$ cat src/rtl/trig_pulse_gen.sv
// Programmable pulse-train generator: after a trigger, waits delay_cyc cycles, then emits
// n_pulses pulses of width_cyc high / gap_cyc low. Optional feature macro: TRIG_PULSE_RETRIG_EN.
module trig_pulse_gen #(
  parameter int CNT_W = 16,
  parameter int NP_W  = 8
) (
  input  logic             clk,
  input  logic             rst,
  input  logic             trigger,
  input  logic [CNT_W-1:0] delay_cyc,
  input  logic [CNT_W-1:0] width_cyc,
  input  logic [CNT_W-1:0] gap_cyc,
  input  logic [NP_W-1:0]  n_pulses,
  output logic             pulse_out,
  output logic             busy,
  output logic             done,
  output logic             overrun,
  output logic [1:0]       fsm_state
);

  typedef enum logic [1:0] {IDLE = 2'd0, DELAY = 2'd1, HIGH = 2'd2, GAP = 2'd3} state_t;

  state_t           state, state_nxt;
  logic [CNT_W-1:0] cnt, cnt_nxt;
  logic [CNT_W-1:0] wid_m1, wid_m1_nxt;
  logic [CNT_W-1:0] gap_m1, gap_m1_nxt;
  logic [NP_W-1:0]  rem, rem_nxt;
  logic             accept;
  logic             pulse_nxt, busy_nxt, done_nxt, overrun_nxt;
  logic [CNT_W-1:0] wid_in_m1, gap_in_m1;
  logic [NP_W-1:0]  n_in;

  // Shadows hold (clamped value - 1) so reloads never wrap for a zero setting.
  assign wid_in_m1 = (width_cyc == '0) ? '0 : width_cyc - 1'b1;
  assign gap_in_m1 = (gap_cyc == '0) ? '0 : gap_cyc - 1'b1;
  assign n_in      = (n_pulses == '0) ? NP_W'(1) : n_pulses;

`ifdef TRIG_PULSE_RETRIG_EN
  assign accept = trigger;
`else
  assign accept = trigger && (state == IDLE);
`endif

  always_ff @(posedge clk or negedge rst) begin
    if (!rst) begin
      state     <= IDLE;
      cnt       <= '0;
      wid_m1    <= '0;
      gap_m1    <= '0;
      rem       <= '0;
      pulse_out <= 1'b0;
      busy      <= 1'b0;
      done      <= 1'b0;
      overrun   <= 1'b0;
    end else begin
      state     <= state_nxt;
      cnt       <= cnt_nxt;
      wid_m1    <= wid_m1_nxt;
      gap_m1    <= gap_m1_nxt;
      rem       <= rem_nxt;
      pulse_out <= pulse_nxt;
      busy      <= busy_nxt;
      done      <= done_nxt;
      overrun   <= overrun_nxt;
    end
  end

  always_comb begin
    state_nxt  = state;
    cnt_nxt    = cnt;
    wid_m1_nxt = wid_m1;
    gap_m1_nxt = gap_m1;
    rem_nxt    = rem;
    if (accept) begin
      wid_m1_nxt = wid_in_m1;
      gap_m1_nxt = gap_in_m1;
      rem_nxt    = n_in;
      if (delay_cyc != '0) begin
        state_nxt = DELAY;
        cnt_nxt   = delay_cyc - 1'b1;
      end else begin
        state_nxt = HIGH;
        cnt_nxt   = wid_in_m1;
      end
    end else begin
      case (state)
        DELAY: begin
          if (cnt == '0) begin
            state_nxt = HIGH;
            cnt_nxt   = wid_m1;
          end else begin
            cnt_nxt = cnt - 1'b1;
          end
        end
        HIGH: begin
          if (cnt == '0) begin
            if (rem > NP_W'(1)) begin
              state_nxt = GAP;
              cnt_nxt   = gap_m1;
              rem_nxt   = rem - 1'b1;
            end else begin
              state_nxt = IDLE;
            end
          end else begin
            cnt_nxt = cnt - 1'b1;
          end
        end
        GAP: begin
          if (cnt == '0) begin
            state_nxt = HIGH;
            cnt_nxt   = wid_m1;
          end else begin
            cnt_nxt = cnt - 1'b1;
          end
        end
        default: state_nxt = IDLE;
      endcase
    end
  end

  // Outputs are registered images of the next state, so they line up with it exactly.
  always_comb begin
    pulse_nxt   = (state_nxt == HIGH);
    busy_nxt    = (state_nxt != IDLE);
    done_nxt    = (state == HIGH) && (state_nxt == IDLE);
    overrun_nxt = trigger && (state != IDLE);
  end

  assign fsm_state = state;

endmodule
$ cat config.mk
export PLATFORM = ihp-sg13g2
export DESIGN_NAME = trig_pulse_gen
export DESIGN_NICKNAME = d
export VERILOG_FILES = /design/src/rtl/trig_pulse_gen.sv
export SDC_FILE = /design/constraint.sdc
export NUM_CORES = 1
export LEC_CHECK = 0
export BUFFER_PORTS_ARGS = -buffer_cell sg13g2_buf_4
export CORE_MARGIN = 20
export CORE_UTILIZATION = 40
export DETAILED_ROUTE_END_ITERATION = 8
export PLACE_DENSITY_LB_ADDON = 0.08
export SYNTH_ARGS = -nofsm -noshare
export SYNTH_HDL_FRONTEND = slang
export SYNTH_SLANG_ARGS = --single-unit
export TNS_END_PERCENT = 5
$ cat constraint.sdc
create_clock -name clk -period 4.3 [get_ports clk]
set_clock_uncertainty 0.15 [all_clocks]
set_input_delay 0 -clock clk [delete_from_list [all_inputs] [get_ports clk]]
set_output_delay 0 -clock clk [all_outputs]
set_load 0.01 [all_outputs]
$ cat ihp-sg13g2_excerpts/config.mk
# Excerpt of ihp-sg13g2/config.mk
# The design's config.mk overrides what is set with ?=.
export DONT_USE_CELLS += \
sg13g2_lgcp_1 \
sg13g2_sighold \
sg13g2_slgcp_1 \
sg13g2_dfrbp_2
export IO_PLACER_V ?= Metal2
export IO_PLACER_H ?= Metal3
export CORE_MARGIN ?= 17.5
export PLACE_DENSITY ?= 0.65
export MIN_ROUTING_LAYER    ?= Metal2
export MAX_ROUTING_LAYER    ?= Metal5
$ cat ihp-sg13g2_excerpts/tech.lef
# Excerpt of ihp-sg13g2/lef/sg13g2_tech.lef
LAYER Metal1
  TYPE ROUTING ;
  DIRECTION HORIZONTAL ;
  PITCH 0.42 ;
  WIDTH 0.16 ;
END Metal1
LAYER Metal2
  TYPE ROUTING ;
  DIRECTION VERTICAL ;
  PITCH 0.48 ;
  WIDTH 0.20 ;
END Metal2
LAYER Metal3
  TYPE ROUTING ;
  DIRECTION HORIZONTAL ;
  PITCH 0.42 ;
  WIDTH 0.20 ;
END Metal3
LAYER Metal4
  TYPE ROUTING ;
  DIRECTION VERTICAL ;
  PITCH 0.48 ;
  WIDTH 0.20 ;
END Metal4
LAYER Metal5
  TYPE ROUTING ;
  DIRECTION HORIZONTAL ;
  PITCH 0.42 ;
  WIDTH 0.20 ;
END Metal5
# Excerpt of ihp-sg13g2/lef/sg13g2_stdcell.lef
SITE CoreSite
  CLASS CORE ;
  SIZE 0.48 BY 3.78 ;
END CoreSite
$ cat ihp-sg13g2_excerpts/setRC.tcl
# Excerpt of ihp-sg13g2/setRC.tcl
# Resistance in kohm and capacitance in pF, per um of wire. Final timing uses extracted values instead.
set_layer_rc -layer Metal2 -resistance 2.53519E-03 -capacitance 1.69121E-04
set_layer_rc -layer Metal3 -resistance 1.54329E-03 -capacitance 1.82832E-04
set_layer_rc -layer Metal4 -resistance 6.31424E-04 -capacitance 1.66454E-04
set_layer_rc -layer Metal5 -resistance 6.84051E-04 -capacitance 8.57431E-05
set_wire_rc -signal -resistance 2.07259E-03 -capacitance 1.73072E-04
set_wire_rc -clock -resistance 2.48603E-03 -capacitance 1.44812E-04
$ cat ihp-sg13g2_excerpts/cells.lib
/* Parts of the Liberty data used for synthesis and timing (excerpt, values as in the source). It
   holds, for a selection of cell families, the type with the most instances after synthesis (run
   1). Some cells of the worst setup path after synthesis (run 1) are included. Some of that path's
   arcs have their delay table, with only the index points near the path's slews and loads. Other
   cells, attributes and tables are omitted. */
/* ihp-sg13g2/lib/sg13g2_stdcell_typ_1p20V_25C.lib */
library (sg13g2_stdcell_typ_1p20V_25C) {
  delay_model : table_lookup;
  capacitive_load_unit (1,pf);
  leakage_power_unit : "1pW";
  time_unit : "1ns";
  voltage_unit : "1V";
  nom_temperature : 25;
  nom_voltage : 1.2;
  operating_conditions (sg13g2_stdcell_typ_1p20V_25C) {
    process : 1;
    temperature : 25;
    voltage : 1.2;
  }
  lu_table_template (TIMING_DELAY_7x7ds1) {
    variable_1 : input_net_transition;
    variable_2 : total_output_net_capacitance;
  }
  cell (sg13g2_buf_8) {
    area : 23.5872;
    pin (X) {
      direction : "output";
      function : "A";
      max_capacitance : 2.4;
      timing () {
        related_pin : "A";
        timing_sense : positive_unate;
        timing_type : combinational;
        cell_rise (TIMING_DELAY_7x7ds1) {
          index_1 ("0.0186, 0.0966, 0.174");
          index_2 ("0.001, 0.1872, 0.312");
          values ( \
            "0.0558704, 0.128711, 0.172578", \
            "0.0936785, 0.167695, 0.211413", \
            "0.118276, 0.194256, 0.23788" \
          );
        }
      }
    }
    pin (A) {
      direction : "input";
      capacitance : 0.00856578;
    }
  }
  cell (sg13g2_dfrbpq_1) {
    area : 48.9888;
    cell_leakage_power : 510.516;
    pin (Q) {
      direction : "output";
      function : "IQ";
      max_capacitance : 0.3;
      timing () {
        related_pin : "CLK";
        timing_sense : non_unate;
        timing_type : rising_edge;
        cell_fall (TIMING_DELAY_7x7ds1) {
          index_1 ("0.0186, 0.0966, 0.174");
          index_2 ("0.001, 0.0234, 0.039");
          values ( \
            "0.154285, 0.209118, 0.243731", \
            "0.191894, 0.246853, 0.281603", \
            "0.217177, 0.272107, 0.306819" \
          );
        }
      }
    }
    pin (CLK) {
      direction : "input";
      capacitance : 0.00276968;
    }
    pin (D) {
      direction : "input";
      capacitance : 0.00141962;
    }
    pin (RESET_B) {
      direction : "input";
      capacitance : 0.00508666;
    }
    ff (IQ,IQN) {
      clear : "RESET_B'";
      clocked_on : "CLK";
      next_state : "D";
    }
  }
  cell (sg13g2_nand2_1) {
    area : 7.2576;
    cell_leakage_power : 81.2456;
    pin (Y) {
      direction : "output";
      function : "!(A*B)";
      max_capacitance : 0.3;
    }
    pin (A) {
      direction : "input";
      capacitance : 0.00288593;
    }
    pin (B) {
      direction : "input";
      capacitance : 0.00297812;
    }
  }
  cell (sg13g2_nand4_1) {
    area : 10.8864;
    pin (Y) {
      direction : "output";
      function : "!(A*B*C*D)";
      max_capacitance : 0.3;
      timing () {
        related_pin : "B";
        timing_sense : negative_unate;
        timing_type : combinational;
        cell_fall (TIMING_DELAY_7x7ds1) {
          index_1 ("0.0966, 0.174");
          index_2 ("0.001, 0.0234");
          values ( \
            "0.0971045, 0.281225", \
            "0.115536, 0.311595" \
          );
        }
      }
    }
    pin (A) {
      direction : "input";
      capacitance : 0.00287103;
    }
    pin (B) {
      direction : "input";
      capacitance : 0.00301034;
    }
    pin (C) {
      direction : "input";
      capacitance : 0.00302907;
    }
    pin (D) {
      direction : "input";
      capacitance : 0.00299934;
    }
  }
  cell (sg13g2_nor4_2) {
    area : 21.7728;
    pin (Y) {
      direction : "output";
      function : "!(A+B+C+D)";
      max_capacitance : 0.6;
      timing () {
        related_pin : "B";
        timing_sense : negative_unate;
        timing_type : combinational;
        cell_rise (TIMING_DELAY_7x7ds1) {
          index_1 ("0.0186, 0.0966");
          index_2 ("0.001, 0.0468");
          values ( \
            "0.106402, 0.381209", \
            "0.131772, 0.407908" \
          );
        }
      }
    }
    pin (A) {
      direction : "input";
      capacitance : 0.00575888;
    }
    pin (B) {
      direction : "input";
      capacitance : 0.00571716;
    }
    pin (C) {
      direction : "input";
      capacitance : 0.00567206;
    }
    pin (D) {
      direction : "input";
      capacitance : 0.00553397;
    }
  }
  cell (sg13g2_o21ai_1) {
    area : 9.072;
    cell_leakage_power : 126.64;
    pin (Y) {
      direction : "output";
      function : "!((A1+A2)*B1)";
      max_capacitance : 0.3;
    }
    pin (A1) {
      direction : "input";
      capacitance : 0.00337155;
    }
    pin (A2) {
      direction : "input";
      capacitance : 0.0033406;
    }
    pin (B1) {
      direction : "input";
      capacitance : 0.00320963;
    }
  }
  cell (sg13g2_or2_1) {
    area : 9.072;
    pin (X) {
      direction : "output";
      function : "(A+B)";
      max_capacitance : 0.3;
      timing () {
        related_pin : "B";
        timing_sense : positive_unate;
        timing_type : combinational;
        cell_rise (TIMING_DELAY_7x7ds1) {
          index_1 ("0.0186, 0.0966, 0.174, 0.3294");
          index_2 ("0.001, 0.0234, 0.039");
          values ( \
            "0.0521907, 0.117816, 0.161141", \
            "0.0863646, 0.152687, 0.196159", \
            "0.107793, 0.174958, 0.218268", \
            "0.137422, 0.208057, 0.251153" \
          );
        }
      }
    }
    pin (A) {
      direction : "input";
      capacitance : 0.00246875;
    }
    pin (B) {
      direction : "input";
      capacitance : 0.00229712;
    }
  }
}
# Word-level counts from Yosys, hierarchy flattened
# Index checks and enable logic that the tools add are counted.
totals:
  ff_bits: 62
  inputBits: 59
  elab_cells: 58
classes:
  addsub: 5
  order_cmp: 1
  eq_ne: 5
  muxes: 19
  n_reduce_logical: 19
ops:
  columns: ["op", "n"]
  rows:
  - ["16-bit two-way mux", 7]
  - ["16-bit by 1-bit subtractor with 16-bit output (second input constant)", 4]
  - ["16-bit logical NOT", 3]
  - ["8-bit two-way mux", 5]
  - ["16-bit one-hot mux with 2 select lines", 1]
  - ["16-bit nonzero test", 1]
  - ["2-bit two-way mux", 5]
  - ["2-bit nonzero test", 5]
  - ["8-bit by 1-bit > comparator with 1-bit output (second input constant)", 1]
  - ["8-bit logical NOT", 1]
  - ["8-bit by 1-bit subtractor with 8-bit output (second input constant)", 1]
  - ["2-bit equality test (second input constant)", 3]
  - ["2-bit logical NOT", 2]
  - ["4-bit inequality test (second input constant)", 1]
  - ["2-bit one-hot mux with 2 select lines", 1]
  - ["1-bit logical AND", 3]
  - ["3-bit AND reduction", 1]
  - ["3-bit nonzero test", 1]
  - ["2-bit by 1-bit equality test with 1-bit output (second input constant)", 1]
  - ["2-bit AND reduction", 1]
  - ["2-bit OR reduction", 1]

# Logic depth before layout (Yosys ltp)
# Gate-level depths: netlist (run 1).
depth:
  ltp_word: 7
  mapped_depth: 10
  mapped_depth_nobuf: 7

# Worst setup path after synthesis (run 1)
# Ideal clock, no wire load.
synth_timing:
  kind: "register -> register"
  from: "reg cnt[0]"
  to: "reg cnt[14]"
  setup_time_ps: 131
  arrival_time_ps: 1195
  t_required_ps: 4019
  path_slack_ps: 2823
  stages_incl_launch_ff: 10
  path_buffers: 3
  path_cell_list: "dfrbpq_1 > nor4_2 > nand4_1 > buf_4 > nor4_2 > or2_1 > buf_8 > buf_16 > a21o_1 > a221oi_1"
synth_between:
  elab_chain_cells: 4
  word_cells_on_any_way: 8
  classes_between: "add/sub: 1; eq/ne: 1; mux: 4; reduce/logical: 2"
synth_lines:
  columns: ["element", "line", "text"]
  rows:
  - ["start, declared", "24", "logic [CNT_W-1:0] cnt, cnt_nxt;"]
  - ["start signal, assigned", "57", "cnt <= cnt_nxt;"]
  - ["16-bit by 1-bit subtractor with 16-bit output or 16-bit logical NOT (tied branches)", null, null]
  - ["16-bit two-way mux (on tied branches)", "96, 88, 109", null]
  - ["16-bit one-hot mux with 2 select lines", "86", "case (state)"]
  - ["16-bit two-way mux", "74", "if (accept) begin"]
# Parallel ways exist; a longest one is shown, timed or not.
# A chain may end at the register's enable or synchronous reset.

# Worst setup path after layout (run 1)
layout_timing:
  from: "reg cnt[0]"
  to: "reg cnt[7]"
# The elaborated chain is that of the path after synthesis.

# Cells and area after synthesis (run 1), for the excerpt's cell types
synth_cell_usage:
  columns: ["cell_type", "n", "area_um2"]
  rows:
  - ["o21ai_1", 77, 698.5]
  - ["nand2_1", 63, 457.2]
  - ["dfrbpq_1", 62, 3037.3]
  - ["nand4_1", 9, 98.0]
  - ["nor4_2", 7, 152.4]
  - ["or2_1", 7, 63.5]
  - ["buf_8", 4, 94.3]
  - ["types not in the excerpt (26)", 276, 2864.6]
  - ["total", 505, 7466.0]

# Worst setup path after synthesis (run 1), arc by arc
# Ideal clock, no wire load.
synth_launch:
  kind: "register -> register"
  launch_clock_arrival_ns: 0.0000
synth_path_arcs:
  columns: ["cell_type", "pins", "edge_in_out", "in_slew_ns", "fanout", "load_pF", "arc_delay_ns"]
  rows:
  - ["dfrbpq_1", "CLK to Q", "rise to fall", 0.0000, 6, 0.0195, 0.1906]
  - ["nor4_2", "B to Y", "fall to rise", 0.0675, 4, 0.0122, 0.1896]
  - ["nand4_1", "B to Y", "rise to fall", 0.1647, 1, 0.0036, 0.1354]
  - ["buf_4", "A to X", "fall to fall", 0.0939, 8, 0.0290, 0.1183]
  - ["nor4_2", "B to Y", "fall to rise", 0.0389, 3, 0.0095, 0.1641]
  - ["or2_1", "B to X", "rise to rise", 0.1462, 1, 0.0087, 0.1231]
  - ["buf_8", "A to X", "rise to rise", 0.0491, 3, 0.0375, 0.0850]
  - ["buf_16", "A to X", "rise to rise", 0.0333, 10, 0.0339, 0.0696]
  - ["a21o_1", "B1 to X", "rise to rise", 0.0231, 1, 0.0029, 0.0606]
  - ["a221oi_1", "A1 to Y", "rise to fall", 0.0306, 1, 0.0014, 0.0588]
synth_path_end:
  arrival_time_ns: 1.1951
  t_required_ns: 4.0185
  path_slack_ns: 2.8234

==> flow_summary.toml, run 1 <==
[pwr]
vdd_drop_max_v = 0.00251
cellPowerDensity_nw_per_um2 = 129
power_leakage_uw = 0.563
clock_power_share_pct = 33.9
intPower_uw = 1120
p_sw_share_pct = 16.0
power_switching_uw = 213
comb_power_share_pct = 9.5
p_seq_share_pct = 56.6

[worst_hold_path]
hp-class = "primary input to flop"
hold_depth = 6

[critical_path]
crit_arrival_ns = 2.51
worstSetupPathType = "flop to flop"
worstPathMaxFanout = 8
cp-end-kind = "flop"
cp_data_required_time_ns = 4.35
cp_slowest_stage_delay_ns = 0.45
r2r_cells = 9
critPathMostFrequentCell = "buf_1"
worstPathCellList = "nor4_2, nand4_1, nor2_2, buf_1, buf_1, nand3_1, a221oi_1, dlygate4sd3_1, o21ai_1"
slowest_stage = "nand4_1"
critPathLaunchType = "flop"

[global_route]
grt_usage_pct = 7.85
grt-ovfl-total = 0
grt_pass1_vias = 4347
grt_max_degree = 17
grt_pass1_wl_mm = 27.8
grt_antenna_before_repair = 0

[yosys]
synth_top_area_share_pct = 40.7
synthTopCellsByCount = "o21ai_1, nand2_1, dfrbpq_1"
ys_ff_latch = 62
ys_types = 33
ys_warn_count = 1
synth_fp_nets = 564
netlist_instances = 505
yosysSeqAreaShare_pct = 40.7
synth_ff_type = "dfrbpq_1"
syn-cell-area_um2 = 7470
synth.avg_cell_area_um2 = 14.8
synth_area_leader_cell = "dfrbpq_1"
synth_most_common_cell = "o21ai_1"
yosys-top-cells-area = "dfrbpq_1, o21ai_1, nand2_1, nand3_1, nor2_1"

[placed_design]
place_congestion = 0.527
place_hpwl_mm = 13.4
io_buffers = 64

[die]
dieArea_um2 = 31200
die_y_um = 177
tap_cells = 0
rows = 35
start_util_pct = 41.4
io_pins = 65
die_w_um = 177
core-area_um2 = 18000

[route]
wl_metal2_mm = 9.35
dr_wl_metal4_um = 478
ant_nets = 0
drtIter0Drc = 218
drt_wl_total_mm = 17.9
avgViaCountPerCell = 6.12
wl_per_cell_um = 25.9
drc = 0
wl_metal3_mm = 8.07
drtPass1Iterations = 4
vias = 4231

[cts]
cts_setup_buffers = 0
postCtsHoldBufs = 98
cts_tree = "built"
root_buffer = "buf_4"
clock_sinks = 62
path_clk_slew_ns = 0.03
cts-buffers-inserted = 17
cts_resized = 0
clock_path_buffers = 2
clock_latency_ns = 0.33
htreeDepth = 4

[cells_and_area]
multi_input_area_um2 = 3990
nNetsFinal = 750
final-seq-area_um2 = 3040
n_fill_cell = 983
synthToLayoutAreaGrowth_pct = 37.9
diodes = 0
final_layout_size_suffix_gt1_share_pct = 14.3

[sta]
finalMaxSlewViolations = 0
fmax_mhz = 406
rsz0062_at_grt = "no"
min_period_ns = 2.46
drv_fanout = 1
fin_crit_sh_pct = 57.2
timing.hold.ws_ns = 0.0384
setup_violations = 0
fin_tns_setup_ns = 0
hold_violations = 0
slew_headroom_pct = 81.8
worstMarginPinSlew_ns = 0.456

[status]
violations = "max-fanout violations"
status = "finished with violations"

[run]
drv_cap = 0
cells by family (layout without fill, tap and decap cells):
kind of cell	Yosys count	count (layout)	synth area share, %
DFF	62	62	40.7
and+or+nand+nor	241	241	29.7
AOI/OAI and AO/OA	122	122	16.3
buffers and inverters	45	231	5.88
muxes	12	12	2.92
xor gates and xnor gates	23	23	4.47
stage by stage:
step	utilization, %	worst slack [ns]	cells	power [µW]	instance area, µm²
3_5_place_dp	46.0	2.08	574	833	8300
5_1_grt	57.1	1.66	691	1370	10300
3_3_place_gp	46.0	2.15	574	832	8300
4_1_cts	57.1	1.84	691	1340	10300
6_report	57.1	1.84	691	1330	10300
2_1_floorplan	-	2.82	505	781	7470
path summary, 6_finish.rpt:
path / from / endpoint / slack, ns
max: cnt[0]$_DFFE_PN0P_ / cnt[7]$_DFFE_PN0P_ / 1.84
min: delay_cyc[1] / cnt[11]$_DFFE_PN0P_ / 0.04
max reg2reg: cnt[0]$_DFFE_PN0P_ / cnt[7]$_DFFE_PN0P_ / 1.84
min reg2reg: gap_m1[4]$_DFFE_PN0P_ / gap_m1[4]$_DFFE_PN0P_ / 0.13
max in group asynchronous: rst / cnt[6]$_DFFE_PN0P_ / 3.06
min in group asynchronous: rst / rem[2]$_DFFE_PN0P_ / 0.10
registers in the layout, indices dropped and copies added, names as in the netlist, 2 cells and up:
name / cells
rem: 8
wid_m1: 16
fsm_state: 2
gap_m1: 16
cnt: 16
cell type report:
cell class | instances | share of cell area [%]
Clock inverter | 2 | 0.106
Multi-Input combinational cell | 398 | 38.7
Inverter | 16 | 0.899
Sequential cell | 62 | 29.5
Clock buffer | 17 | 3.81
Timing Repair Buffer | 196 | 27.0
routing by layer:
metal	GRT usage, %	part of all wire [%]	vias to the layer above
Metal5	0	0.18	-
Metal4	0.147	2.7	2
Metal3	12.6	45	83
Metal2	19.4	52	1938
Metal1	-	-	2208
power by group through the flow:
stage / Combinational (µW) / Sequential [µW] / Clock [µW]
after CTS: 125 / 753 / 459
after floorplan: 20.4 / 761 / 0
after detailed placement: 72.5 / 761 / 0
after global routing: 135 / 753 / 483
after global placement: 71.2 / 761 / 0
final: 127 / 753 / 451
critical path, delay by kind of cell (launching register included):
kind | cells | cell delay (ns)
AND/OR/NAND/NOR | 4 | 1.03
buffers and inverters | 3 | 0.74
AO/OA/AOI/OAI | 2 | 0.19
flip-flops | 1 | 0.22
layout by cell type (no fill, tap or decap), types with 7 or more instances in the layout:
cell type / n
mux2_1: 12
nor3_1: 19
o21ai_1: 77
nand2b_1: 11
nor2b_1: 14
nand4_1: 9
dfrbpq_1: 62
buf_8: 16
or2_1: 7
nor4_2: 7
a22oi_1: 8
nor2_1: 33
xnor2_1: 14
inv_1: 17
and2_1: 9
buf_4: 65
buf_1: 34
xor2_1: 9
a21oi_1: 13
nand2_1: 63
nor4_1: 15
dlygate4sd3_1: 98
nand3_1: 34
a21o_1: 18
Power figures use the tool's default switching activity.
==> run 2, diff against run 1 <==
Settings changed: ABC_AREA set to 1.
Clock period 4.3 ns to 2.3 ns, I/O delays scaled along.
==> run 2 against run 1 <==
Effect of this change: the flow still finishes with violations (max-fanout violations); routed wire length shrank 4.9%; cell count rose by 15%; die area is 1.4% higher; design area up 2.7%; register-to-register slack worse by 1.7 ns; critical path depth rose by 7; critical path type unchanged; critical endpoint is now cnt[14]$_DFFE_PN0P_.
==> flow_summary.toml, run 2 <==
[route]
drt_wl_total_mm = 17.0
wl_per_cell_um = 21.5
drc = 0
dr_wl_metal4_um = 346
avgViaCountPerCell = 5.27
drtPass1Iterations = 4
ant_nets = 0
wl_metal2_mm = 9.33
wl_metal3_mm = 7.36
drtIter0Drc = 151
vias = 4183

[sta]
slew_headroom_pct = 89.7
timing.hold.ws_ns = 0.0384
setup_violations = 0
drv_fanout = 1
fin_tns_setup_ns = 0
worstMarginPinSlew_ns = 0.258
fin_crit_sh_pct = 93.5
finalMaxSlewViolations = 0
min_period_ns = 2.15
fmax_mhz = 465
rsz0062_at_grt = "yes"
hold_violations = 0

[critical_path]
cp_top_family = "simple AND/OR/NAND/NOR gates"
cp.buffers_inverters = 2
crit_arrival_ns = 2.21
worstSetupPathType = "flop to flop"
r2r_cells = 16
reg2reg_to = "cnt[14]$_DFFE_PN0P_"
worstPathMaxFanout = 8
slowest_stage = "dfrbpq_1"
crit_cells = 16
cp_data_required_time_ns = 2.36
cp_slowest_stage_delay_ns = 0.22
cp-end-kind = "flop"
worstPathCellList = "nor3_2, nand3_1, nor3_2, nand3_1, nor3_2, nand3_1, buf_2, nor2_1, nand2_1, nor2_2, nor2b_1, nor2_2, nand2_2, buf_8, nand2_1, nand2_1"
r2r_slack_ns = 0.15
critPathLaunchType = "flop"
reg2reg_from = "cnt[1]$_DFFE_PN0P_"

[yosys]
synth_top_area_share_pct = 40.0
synth_fp_nets = 642
synth_most_common_cell = "nand2_1"
ys_warn_count = 1
yosys-top-cells-area = "dfrbpq_1, nand2_1, o21ai_1, nand3_1, inv_1"
netlist_instances = 583
ys_ff_latch = 62
synth_ff_type = "dfrbpq_1"
synth.avg_cell_area_um2 = 13.0
syn-cell-area_um2 = 7600
synthTopCellsByCount = "nand2_1, o21ai_1, inv_1"
yosysSeqAreaShare_pct = 40.0
synth_area_leader_cell = "dfrbpq_1"
ys_types = 26

[die]
die_y_um = 178
start_util_pct = 41.8
core-area_um2 = 18200
rows = 35
io_pins = 65
dieArea_um2 = 31600
die_w_um = 178
tap_cells = 0

[global_route]
grt_pass1_vias = 4380
grt-ovfl-total = 0
grt_pass1_wl_mm = 26.8
grt_antenna_before_repair = 0
grt_usage_pct = 7.45
grt_max_degree = 17

[placed_design]
place_hpwl_mm = 13.1
place_congestion = 0.491
io_buffers = 64

[cts]
clock_path_buffers = 2
path_clk_slew_ns = 0.03
clock_latency_ns = 0.33
cts_tree = "built"
clock_sinks = 62
root_buffer = "buf_4"
cts-buffers-inserted = 17
htreeDepth = 4

[cells_and_area]
final_common_cell = "nand2_1"
synthToLayoutAreaGrowth_pct = 39.3
final_cell_mix = "nand2_1, dlygate4sd3_1, o21ai_1"
reg_top3 = "cnt (16), gap_m1 (16), wid_m1 (16)"
nNetsFinal = 852
final_layout_size_suffix_gt1_share_pct = 17.5
diodes = 0

[status]
status = "finished with violations"
violations = "max-fanout violations"

[run]
drv_cap = 0

[worst_hold_path]
worstHoldEndpoint = "cnt[7]$_DFFE_PN0P_"
hold_start = "delay_cyc[7]"
hold_depth = 8
hp-class = "primary input to flop"

[pwr]
vdd_drop_max_v = 0.0266
cellPowerDensity_nw_per_um2 = 230
power_leakage_uw = 0.552
## run 2: cell types whose count changed after synthesis, sizes merged, moves of 10 or more
cell	change
mux2	-11
nor2	+15
inv	+55
nor4	-20
nand2	+74
a21o	-13
a21oi	+24
nand3	+10
## run 2: metrics by stage
step | std cells | cell area [µm²] | power, µW | util (%) | worst slack [ns]
final | 793 | 10600 | 2440 | 58.3 | 0.151
after global placement | 690 | 8830 | 1520 | 48.6 | 0.122
after global routing | 793 | 10600 | 2510 | 58.3 | -0.0310
after detailed placement | 690 | 8830 | 1520 | 48.6 | 0.0729
after CTS | 786 | 10500 | 2450 | 57.7 | 0.0466
after floorplan | 583 | 7600 | 1420 | - | 0.234
## run 2: layout make-up
| class | count | area, µm² |
|---|---|---|
| Fill cell | 1010 | 7580 |
| Multi-Input combinational cell | 425 | 3900 |
| Sequential cell | 62 | 3040 |
| Timing Repair Buffer | 216 | 2850 |
| Clock buffer | 17 | 392 |
| Inverter | 71 | 386 |
| Clock inverter | 2 | 10.9 |
## run 2: worst max-delay path by stage
stage                            end               start
6_report         cnt[14]$_DFFE_PN0P_  cnt[1]$_DFFE_PN0P_
5_1_grt        gap_m1[7]$_DFFE_PN0P_          gap_cyc[0]
4_1_cts        gap_m1[9]$_DFFE_PN0P_          gap_cyc[0]
3_5_place_dp   gap_m1[9]$_DFFE_PN0P_          gap_cyc[0]
3_3_place_gp     cnt[10]$_DFFE_PN0P_  cnt[0]$_DFFE_PN0P_
2_1_floorplan     cnt[0]$_DFFE_PN0P_  cnt[0]$_DFFE_PN0P_
## run 2: power breakdown
part / internal, µW / switching (µW)
sequential: 1370 / 0.137
clock: 525 / 324
combinational: 141 / 72.6
total: 2040 / 397
## run 2: tightest hold or removal path: stages
cell and delay [ns]:
buf_4 0.05, inv_1 0.04, a21oi_1 0.05, nand2b_1 0.09, nand2_1 0.04, nand3_1 0.10
nand2_2 0.07, nand2_2 0.03
## run 2: logic make-up after synthesis
logic type,after synthesis,synth area share (%)
mux,1,0.239
buf+inv,96,8.96
flops,62,40.0
xor+xnor,29,5.54
compound gates,117,14.2
simple gates,278,31.0
## run 2: timing repair
item | CTS | global route
endpoints found under the hold margin | 82 | 0
setup buffers | 0 | 7
resized for setup | 0 | 12
endpoints found under the setup margin | 0 | 37
hold buffers | 77 | 0
## run 2: layer usage
| metal | track usage [%] | part of all wire [%] |
|---|---|---|
| Metal5 | 0 | 0 |
| Metal2 | 18.8 | 55 |
| Metal4 | 0 | 2.0 |
| Metal3 | 11.8 | 43 |
